<file path="src/rtl/cam_reg_pkg.sv">
// rtl/cam_reg_pkg.sv - shared constants and types for the camera register readback path
package cam_reg_pkg;

  localparam logic [7:0] INSTR_SHUTTER_CAM0 = 8'h0C;
  localparam logic [7:0] INSTR_SHUTTER_CAM1 = 8'h0D;
  localparam logic [7:0] INSTR_WINDOW_CAM0  = 8'h0E;
  localparam logic [7:0] INSTR_WINDOW_CAM1  = 8'h0F;
  localparam logic [7:0] INSTR_SINGLE_READ  = 8'h10;

  localparam logic [7:0] SENS_REG_01 = 8'h01;
  localparam logic [7:0] SENS_REG_02 = 8'h02;
  localparam logic [7:0] SENS_REG_03 = 8'h03;
  localparam logic [7:0] SENS_REG_04 = 8'h04;
  localparam logic [7:0] SENS_REG_05 = 8'h05;
  localparam logic [7:0] SENS_REG_06 = 8'h06;
  localparam logic [7:0] SENS_REG_08 = 8'h08;
  localparam logic [7:0] SENS_REG_09 = 8'h09;
  localparam logic [7:0] SENS_REG_0C = 8'h0C;
  localparam logic [7:0] SENS_REG_22 = 8'h22;
  localparam logic [7:0] SENS_REG_23 = 8'h23;

  localparam int unsigned SHUTTER_LEN = 7;
  localparam int unsigned WINDOW_LEN  = 4;
  localparam int unsigned SINGLE_LEN  = 1;
  localparam int unsigned IDX_W       = 3;

  typedef enum logic [2:0] {
    ST_IDLE,
    ST_ADDR,
    ST_RD_HI,
    ST_RD_LO,
    ST_EMIT
  } rd_state_e;

  typedef enum logic [1:0] {
    GRP_SHUTTER,
    GRP_WINDOW,
    GRP_SINGLE
  } rd_group_e;

endpackage

</file>
<file path="src/rtl/cam_read_sequence_rom.sv">
// rtl/cam_read_sequence_rom.sv - maps (group, index) to a sensor register address and last flag
module cam_read_sequence_rom
  import cam_reg_pkg::*;
(
  input  rd_group_e        group,
  input  logic [IDX_W-1:0] idx,
  input  logic [7:0]       single_addr,
  output logic [7:0]       sensor_addr,
  output logic             last
);

  always_comb begin
    sensor_addr = 8'h00;
    last        = 1'b0;
    case (group)
      GRP_SHUTTER: begin
        case (idx)
          3'd0:    sensor_addr = SENS_REG_08;
          3'd1:    sensor_addr = SENS_REG_09;
          3'd2:    sensor_addr = SENS_REG_0C;
          3'd3:    sensor_addr = SENS_REG_22;
          3'd4:    sensor_addr = SENS_REG_23;
          3'd5:    sensor_addr = SENS_REG_05;
          default: sensor_addr = SENS_REG_06;
        endcase
        last = (idx >= IDX_W'(SHUTTER_LEN - 1));
      end
      GRP_WINDOW: begin
        case (idx)
          3'd0:    sensor_addr = SENS_REG_01;
          3'd1:    sensor_addr = SENS_REG_02;
          3'd2:    sensor_addr = SENS_REG_03;
          default: sensor_addr = SENS_REG_04;
        endcase
        last = (idx >= IDX_W'(WINDOW_LEN - 1));
      end
      default: begin
        sensor_addr = single_addr;
        last        = (idx >= IDX_W'(SINGLE_LEN - 1));
      end
    endcase
  end

endmodule

</file>
<file path="src/rtl/cam_read_register_table.sv">
// rtl/cam_read_register_table.sv - sequences sensor register reads over I2C and emits 16-bit words
// Optional read-back timeout abort enabled by defining CAM_RD_TIMEOUT_EN.
module cam_read_register_table
  import cam_reg_pkg::*;
#(
  parameter int unsigned TIMEOUT_CYCLES = 4096
) (
  input  logic        sysClk,
  input  logic        reset,
  input  logic [7:0]  reg_addr,
  input  logic [63:0] reg_data,
  input  logic        intr_valid_input,
  input  logic        ready_for_next_byte,
  input  logic [7:0]  rx_byte,
  input  logic        rx_byte_valid,
  output logic [7:0]  cam_i2c_byte_out,
  output logic        cam_i2c_output_valid,
  output logic        cam_i2c_rd_req,
  output logic        cam_id,
  output logic [7:0]  rb_sensor_addr,
  output logic [15:0] rb_data,
  output logic        rb_valid,
  output logic        done,
  output logic        error,
  output logic        busy
);

  rd_state_e        state_q, state_d;
  rd_group_e        group_q, group_d;
  logic [IDX_W-1:0] idx_q, idx_d;
  logic             cam_id_q, cam_id_d;
  logic [7:0]       single_addr_q, single_addr_d;
  logic [7:0]       hi_q, hi_d;
  logic [7:0]       rb_sensor_addr_q, rb_sensor_addr_d;
  logic [15:0]      rb_data_q, rb_data_d;
  logic             rb_valid_q, rb_valid_d;
  logic             done_q, done_d;
  logic             intr_q, intr_d;
  logic             trigger;
  logic [7:0]       seq_addr;
  logic             seq_last;
  logic             unused_reg_data;

  assign unused_reg_data = ^reg_data[63:9];

`ifdef CAM_RD_TIMEOUT_EN
  localparam int unsigned CNT_W = $clog2(TIMEOUT_CYCLES + 1);
  logic [CNT_W-1:0] to_cnt_q, to_cnt_d;
  logic             error_q, error_d;
  assign error = error_q;
`else
  localparam int unsigned unused_timeout_cycles = TIMEOUT_CYCLES;
  assign error = 1'b0;
`endif

  cam_read_sequence_rom u_rom (
    .group       (group_q),
    .idx         (idx_q),
    .single_addr (single_addr_q),
    .sensor_addr (seq_addr),
    .last        (seq_last)
  );

  assign trigger = intr_valid_input & ~intr_q;

  always_comb begin
    state_d          = state_q;
    group_d          = group_q;
    idx_d            = idx_q;
    cam_id_d         = cam_id_q;
    single_addr_d    = single_addr_q;
    hi_d             = hi_q;
    rb_sensor_addr_d = rb_sensor_addr_q;
    rb_data_d        = rb_data_q;
    rb_valid_d       = 1'b0;
    done_d           = 1'b0;
    intr_d           = intr_valid_input;
    case (state_q)
      ST_IDLE: begin
        if (trigger) begin
          idx_d = '0;
          case (reg_addr)
            INSTR_SHUTTER_CAM0, INSTR_SHUTTER_CAM1: begin
              group_d  = GRP_SHUTTER;
              cam_id_d = reg_addr[0];
              state_d  = ST_ADDR;
            end
            INSTR_WINDOW_CAM0, INSTR_WINDOW_CAM1: begin
              group_d  = GRP_WINDOW;
              cam_id_d = reg_addr[0];
              state_d  = ST_ADDR;
            end
            INSTR_SINGLE_READ: begin
              group_d       = GRP_SINGLE;
              single_addr_d = reg_data[7:0];
              cam_id_d      = reg_data[8];
              state_d       = ST_ADDR;
            end
            default: ;
          endcase
        end
      end
      ST_ADDR: if (ready_for_next_byte) state_d = ST_RD_HI;
      ST_RD_HI: begin
        if (rx_byte_valid) begin
          hi_d    = rx_byte;
          state_d = ST_RD_LO;
        end
      end
      ST_RD_LO: begin
        // Word outputs are registered here so they appear exactly while in EMIT.
        if (rx_byte_valid) begin
          rb_valid_d       = 1'b1;
          rb_data_d        = {hi_q, rx_byte};
          rb_sensor_addr_d = seq_addr;
          done_d           = seq_last;
          state_d          = ST_EMIT;
        end
      end
      ST_EMIT: begin
        if (seq_last) begin
          state_d = ST_IDLE;
        end else begin
          idx_d   = idx_q + 1'b1;
          state_d = ST_ADDR;
        end
      end
      default: state_d = ST_IDLE;
    endcase
`ifdef CAM_RD_TIMEOUT_EN
    error_d  = 1'b0;
    to_cnt_d = '0;
    if ((state_q == ST_RD_HI || state_q == ST_RD_LO) && state_d == state_q) begin
      if (to_cnt_q == CNT_W'(TIMEOUT_CYCLES - 1)) begin
        state_d = ST_IDLE;
        done_d  = 1'b1;
        error_d = 1'b1;
      end else begin
        to_cnt_d = to_cnt_q + 1'b1;
      end
    end
`endif
  end

  always_ff @(posedge sysClk) begin
    if (reset) begin
      state_q          <= ST_IDLE;
      group_q          <= GRP_SHUTTER;
      idx_q            <= '0;
      cam_id_q         <= 1'b0;
      single_addr_q    <= 8'h00;
      hi_q             <= 8'h00;
      rb_sensor_addr_q <= 8'h00;
      rb_data_q        <= 16'h0000;
      rb_valid_q       <= 1'b0;
      done_q           <= 1'b0;
      intr_q           <= 1'b0;
`ifdef CAM_RD_TIMEOUT_EN
      to_cnt_q         <= '0;
      error_q          <= 1'b0;
`endif
    end else begin
      state_q          <= state_d;
      group_q          <= group_d;
      idx_q            <= idx_d;
      cam_id_q         <= cam_id_d;
      single_addr_q    <= single_addr_d;
      hi_q             <= hi_d;
      rb_sensor_addr_q <= rb_sensor_addr_d;
      rb_data_q        <= rb_data_d;
      rb_valid_q       <= rb_valid_d;
      done_q           <= done_d;
      intr_q           <= intr_d;
`ifdef CAM_RD_TIMEOUT_EN
      to_cnt_q         <= to_cnt_d;
      error_q          <= error_d;
`endif
    end
  end

  assign cam_i2c_output_valid = (state_q == ST_ADDR);
  assign cam_i2c_byte_out     = (state_q == ST_ADDR) ? seq_addr : 8'h00;
  assign cam_i2c_rd_req       = (state_q == ST_ADDR) || (state_q == ST_RD_HI) || (state_q == ST_RD_LO);
  assign busy                 = (state_q != ST_IDLE);
  assign cam_id               = cam_id_q;
  assign rb_sensor_addr       = rb_sensor_addr_q;
  assign rb_data              = rb_data_q;
  assign rb_valid             = rb_valid_q;
  assign done                 = done_q;

endmodule

</file>
<file path="config.mk">
export PLATFORM = asap7
export DESIGN_NAME = cam_read_register_table
export DESIGN_NICKNAME = d
export VERILOG_FILES = /design/src/rtl/cam_reg_pkg.sv /design/src/rtl/cam_read_sequence_rom.sv /design/src/rtl/cam_read_register_table.sv
export SDC_FILE = /design/constraint.sdc
export NUM_CORES = 1
export LEC_CHECK = 0
export BUFFER_PORTS_ARGS = -buffer_cell BUFx2_ASAP7_75t_R
export CORE_AREA = 1 1 14 7.8
export CORNER = BC
export DETAILED_ROUTE_END_ITERATION = 6
export DIE_AREA = 0 0 15 8.8
export GPL_TIMING_DRIVEN = 0
export PLACE_DENSITY = 0.76
export SYNTH_ARGS = -nofsm -noshare
export SYNTH_HDL_FRONTEND = slang
export SYNTH_SLANG_ARGS = --single-unit
</file>
<file path="constraint.sdc">
# times in ps, capacitances in fF
create_clock -name sysClk -period 160 [get_ports sysClk]
set_input_delay 16 -clock sysClk [delete_from_list [all_inputs] [get_ports sysClk]]
set_output_delay 16 -clock sysClk [all_outputs]
set_load 2 [all_outputs]
</file>
# After elaboration in Yosys (flattened, before gate mapping)
# Cells that the tools add are included.
# W data, S select, Z words.
dict set report classes {
  addsub 1
  n_mul 0
  n_div 0
  magnitude_cmp 2
  eq_ne 21
  shift 0
  muxes 18
  bitwise_logic 4
  reduce_logical 22
}
# operator n
set ops {}
lappend ops {{$pmux W6 S6} 1}
lappend ops {{$eq A8 B4 Y1 const B} 4}
lappend ops {{$mux W3} 7}
lappend ops {{$pmux W8 S2} 1}
lappend ops {{$pmux W3 S5} 1}
lappend ops {{$eq A3 B2 Y1 const B} 4}
lappend ops {{$ne A2 B2 Y1 const B} 6}
lappend ops {{$reduce_and A3 Y1} 4}
lappend ops {{$eq A3 B3 Y1 const B} 3}
lappend ops {{$pmux W3 S3} 1}
lappend ops {{$eq A8 B5 Y1 const B} 1}
lappend ops {{$mux W8} 1}
lappend ops {{$eq A3 B1 Y1 const B} 2}
lappend ops {{$logic_not A3 Y1} 2}
lappend ops {{$pmux W2 S3} 1}
lappend ops {{$pmux W3 S2} 1}
lappend ops {{$reduce_bool A3 Y1} 2}
lappend ops {{$reduce_or A2 Y1} 3}
lappend ops {{$reduce_and A5 Y1} 1}
lappend ops {{$reduce_or A5 Y1} 1}
lappend ops {{$pmux W1 S2} 2}
lappend ops {{$reduce_and A2 Y1} 2}
lappend ops {{$reduce_bool A2 Y1} 2}
lappend ops {{$reduce_or A4 Y1} 1}
lappend ops {{10 further kinds} 14}
dict set report totals {
  reg_bits 52
  latchBits 0
  mem_bits_rw 0
  romBits 0
  out_inout_bits 39
  mem_count 0
}

# Logic depth before layout (Yosys ltp)
dict set report depth {
  ltp_word 5
  ltp_mapped 7
  depth_no_buf 5
}

# Cells and area by module
# Synthesis repeated with hierarchy kept, for this count alone.
dict set report unflattened {
  cells_unflattened 298
  area_unflattened_um2 36.989
}
# mod instances cells_each area_each_um2 seq_area_each_um2
set modules_own_cells {}
lappend modules_own_cells {cam_read_register_table 1 265 33.796 15.163}
lappend modules_own_cells {cam_read_sequence_rom 1 33 3.193 0.000}

# Worst setup path after synthesis
# OpenSTA, ideal clock, no wires.
dict set report synth_timing {
  path_type {register to register}
  start {register state_q[0]}
  end {register hi_q[5]}
  t_arrival_ps 168.3
  setup_slack_ps -23.5
  stages_incl_launch_ff 7
  path_buffers 2
  cell_sequence {DFFHQNx1 -> INVx1 -> OR4x1 -> BUFx2 -> BUFx2 -> NAND2x1 -> OA211x2}
}
dict set report synth_via {
  elab_chain_len 2
}
# item line
set synth_lines {}
lappend synth_lines {{from (decl)} cam_read_register_table.sv:28} ;# rd_state_e state_q, state_d;
lappend synth_lines {{from (signal assigned)} cam_read_register_table.sv:163} ;# state_q <= state_d;
lappend synth_lines {{$eq A3 B2 Y1} cam_read_register_table.sv:78} ;# case (state_q)
lappend synth_lines {{$reduce_and A2 Y1 (no source line)} n/a}
lappend synth_lines {{to (signal assigned)} cam_read_register_table.sv:168} ;# hi_q <= hi_d;
lappend synth_lines {{to (decl)} cam_read_register_table.sv:33} ;# logic [7:0] hi_q, hi_d;
# No other way between the ends.
# A chain may end at the register's enable or synchronous reset.

# Worst setup path after layout
dict set report layout_timing {
  start {register idx_q[0]}
  end {output cam_i2c_byte_out[1]}
}
dict set report layout_via {
  elab_chain_len 4
  elab_cells_between_ends 10
}
# item line
set layout_lines {}
lappend layout_lines {{from (decl)} cam_read_register_table.sv:30} ;# logic [IDX_W-1:0] idx_q, idx_d;
lappend layout_lines {{from (signal assigned)} cam_read_register_table.sv:165} ;# idx_q <= idx_d;
lappend layout_lines {{$eq A3 B3 Y1, or another cell as far along} cam_read_sequence_rom.sv:17} ;# case (idx)
lappend layout_lines {{$pmux W6 S6 or $pmux W3 S3 (tied branches)} {cam_read_sequence_rom.sv:17, cam_read_sequence_rom.sv:29}}
lappend layout_lines {{$pmux W8 S2 *} cam_read_sequence_rom.sv:15} ;# case (group)
lappend layout_lines {{$mux W8 *} cam_read_register_table.sv:182} ;# assign cam_i2c_byte_out = (state_q == ST_ADDR) ? seq_addr : 8'h00;
lappend layout_lines {{to (decl)} cam_read_register_table.sv:16} ;# output logic [7:0] cam_i2c_byte_out,
# Mark *: on every way between the ends. The rest lies on a longest branch, timed or not.

==> metrics.yaml <==
outcome:
  status: "finished, violations left"
  violations: "setup timing"
logic_synthesis:
  yosysWarnings: 1
  synthesis.nets: 377
  synth-seq-cells: 52
  syn_area_per_cell_um2: 0.1246
  synth_top_area_share_pct: 41.67
  synth_top_flop_cell: "DFFHQNx1"
  synth_area_leaders: "DFFHQNx1 (42%), OA211x2 (13%), NAND2x1 (7.2%)"
  async_flop_share_pct: 0
  synth-seq-area-share_pct: 41.67
  yosysUniqueCellTypes: 30
  synth_area_um2: 36.39
  synthCells: 292
  yosysTopAreaCell: "DFFHQNx1"
global_routing:
  grt_pass1_wl_um: 1304
  grt_usage_pct: 7.651
  grt_pass1_vias: 3002
  grt_start_max_net_pins: 17
  gr-total-overflow: 0
critical_path:
  cp_top_family: "compound AO/OA/AOI/OAI gates"
  end_kind: "output pin"
  critPathLaunchType: "register"
  worstPathArrival_ps: 204
  worstPathMaxFanout: 2
  required_ps: 144
  crit_start: "idx_q[0]"
  cpMaxStageDelayCell: "DFFHQNx1"
  rr_startpoint: "state_q[0]"
  path_cells: "BUFx3 -> OR2x2 -> OA211x2 -> OAI21x1 -> OA21x2 -> AND2x2 -> BUFx3"
  critPathKind: "reg2out"
  critPathMaxStageDelay_ps: 44
  path_buf_inv: 2
  path_common_cell: "BUFx3"
sta:
  setup_slack_ps: -59.62
  finalSetupViolCount: 60
  worst_pin_slew_ps: 43.11
  period_needed_ps: 219.6
  rsz0062_at_grt: "yes"
  relSlewSlack_pct: 86.53
  finalHoldViolations: 0
  skew_ps: 3.399
  fin_crit_sh_pct: 137.3
  slew_viol_final: 0
  fmax_mhz: 4553
  setup-tns-final_ps: -1188
  hold_ws_ps: 1.763
floorplanning:
  die-area_um2: 132.0
  dieWidth_um: 15
  ios: 124
  dieHeight_um: 8.800
  num_rows: 24
  initial_utilization_pct: 43.33
  coreArea_um2: 83.98
routing:
  first_pass_iters: 4
  m2_length_um: 306
  wl_per_cell_um: 1.777
  vias: 3073
  routed-wl-m4_um: 67
  routed_wirelength_um: 846
  drtAntennaViolNets: 0
  route.m3.wl_um: 418
  drcViolationCount: 0
  viasPerCell: 6.456
  first_iter_violations: 48
layout:
  antenna_cells: 0
  area_growth_pct: 45.83
  finalNetCount: 512
  drive_gt1_share_pct: 61.92
  final_util_pct: 63.19
  final_area_um2: 53.07
clock_tree:
  cts.sinks: 52
  numCtsBuffers: 5
  ctsLongestPathBuffers: 2
  cts_htree_levels: 2
  cts_root_buf: "BUFx4"
  cts_tree: "done"
  worstSkewPairLatency_ps: 45
  clk_pin_slew_ps: 23
placement:
  placed_cell_area_um2: 43.35
  place_congestion: 0.5519
  hpwl_um: 571.3
  io_buffers: 67
power_and_ir_drop:
  p_per_area_mw_per_mm2: 17400
  ir_drop_v: 0.005054
  p_leak_nw: 45.28
worst_hold_path:
  holdCritPathClass: "in2reg"
  hp-start: "reg_data[3]"
run:
  maxCapViolations: 0
-- power breakdown --
part | switching (mW) | total, mW | internal [mW]
logic | 0.0394 | 0.0897 | 0.0502
clock network | 0.171 | 0.343 | 0.172
registers | 0.00177 | 0.491 | 0.489
total | 0.212 | 0.924 | 0.711
-- final cells by class --
class,count,area (um2)
Buffer,20,2.829
Multi-Input combinational cell,171,18.75
Tie cell,1,0.04374
Clock inverter,1,0.1021
Timing Repair Buffer,130,11.61
Inverter,46,2.143
Fill cell,376,30.91
Sequential cell,52,15.18
Tap cell,48,1.400
Clock buffer,7,1.021
-- Yosys cell counts, types with 2 or more instances --
cell type	n
AND2x2	15
AND3x1	10
AND4x1	2
AO21x1	6
AO22x1	3
AOI21x1	5
BUFx2	18
BUFx3	3
DFFHQNx1	52
INVx1	46
NAND2x1	30
NOR2x1	15
OA211x2	39
OA21x2	9
OAI21x1	4
OR2x2	9
OR3x1	8
OR3x4	2
OR4x1	4
XOR2x2	2
-- tightest hold or removal path, stage by stage --
cell     delay [ps]
BUFx2            11
BUFx2            12
OA211x2          21
-- what timing repair did --
| action | in CTS | in global routing |
|---|---|---|
| gates resized for setup | 57 | 21 |
| endpoints found under the hold margin | 18 | 0 |
| endpoints found under the setup margin | 50 | 58 |
| hold buffers | 20 | 0 |
| pin swaps | 34 | 28 |
| setup buffers | 27 | 13 |
| cloned | 5 | 0 |
-- flip-flops by register name (all words and copies together) (netlist names) --
name,cells
group_q,2
rb_valid,1
intr_q,1
cam_id,1
rb_sensor_addr,8
idx_q,3
hi_q,8
rb_data,16
done,1
single_addr_q,8
state_q,3
-- placed cells by master (no fill, tap or decap), types with 2 or more instances in the layout --
| cell type | instances |
|---|---|
| AND2x2 | 14 |
| AND3x1 | 9 |
| AND4x1 | 2 |
| AO21x1 | 6 |
| AO22x1 | 2 |
| AOI21x1 | 5 |
| BUFx12 | 2 |
| BUFx12f | 4 |
| BUFx2 | 83 |
| BUFx3 | 34 |
| BUFx4 | 7 |
| BUFx6f | 25 |
| DFFHQNx1 | 51 |
| INVx1 | 41 |
| INVx2 | 3 |
| INVx5 | 2 |
| NAND2x1 | 15 |
| NAND2x2 | 16 |
| NOR2x1 | 12 |
| NOR2x2 | 3 |
| OA211x2 | 39 |
| OA21x2 | 9 |
| OAI21x1 | 4 |
| OR2x2 | 9 |
| OR3x1 | 8 |
| OR3x4 | 2 |
| OR4x1 | 4 |
| XOR2x2 | 2 |
-- final timing paths --
| check | cells after the start | slack, ps | to |
|---|---|---|---|
| worst min-delay path | 3 | 2 | single_addr_q[3] |
| worst min register to register | 2 | 46 | cam_id |
| worst max-delay path | 7 | -60 | cam_i2c_byte_out[1] |
| worst max register to register | 7 | -25 | single_addr_q[1] |
-- routing by layer --
metal | vias up | track usage [%] | share of wire (%)
M7 | - | 0 | 0
M6 | 0 | 0 | 0.24
M5 | 4 | 3.735 | 6.0
M4 | 54 | 1.973 | 7.9
M3 | 177 | 16.21 | 49
M2 | 1608 | 15.20 | 36
M1 | 1230 | - | -
-- stage by stage --
step           std cells  total power [mW]  setup slack, ps
2_1_floorplan        292            0.5459           -9.549
3_3_place_gp         407            0.5706           -20.26
3_5_place_dp         407            0.5715           -21.18
4_1_cts              467            0.9161           -58.44
5_1_grt              476            0.9401           -65.96
6_report             476            0.9235           -59.62
-- logic make-up (layout without fill, tap and decap cells) --
| group | after synthesis | in the layout | share of synthesized area (%) |
|---|---|---|---|
| other | 1 | 1 | 0.1202 |
| AND/OR/NAND/NOR | 101 | 101 | 25.52 |
| flip-flops | 52 | 52 | 41.67 |
| AO/OA/AOI/OAI | 68 | 68 | 21.23 |
| XOR/XNOR | 2 | 2 | 0.8814 |
| buffers and inverters | 68 | 204 | 10.58 |
No activity file was read; power rests on OpenSTA's default activity.
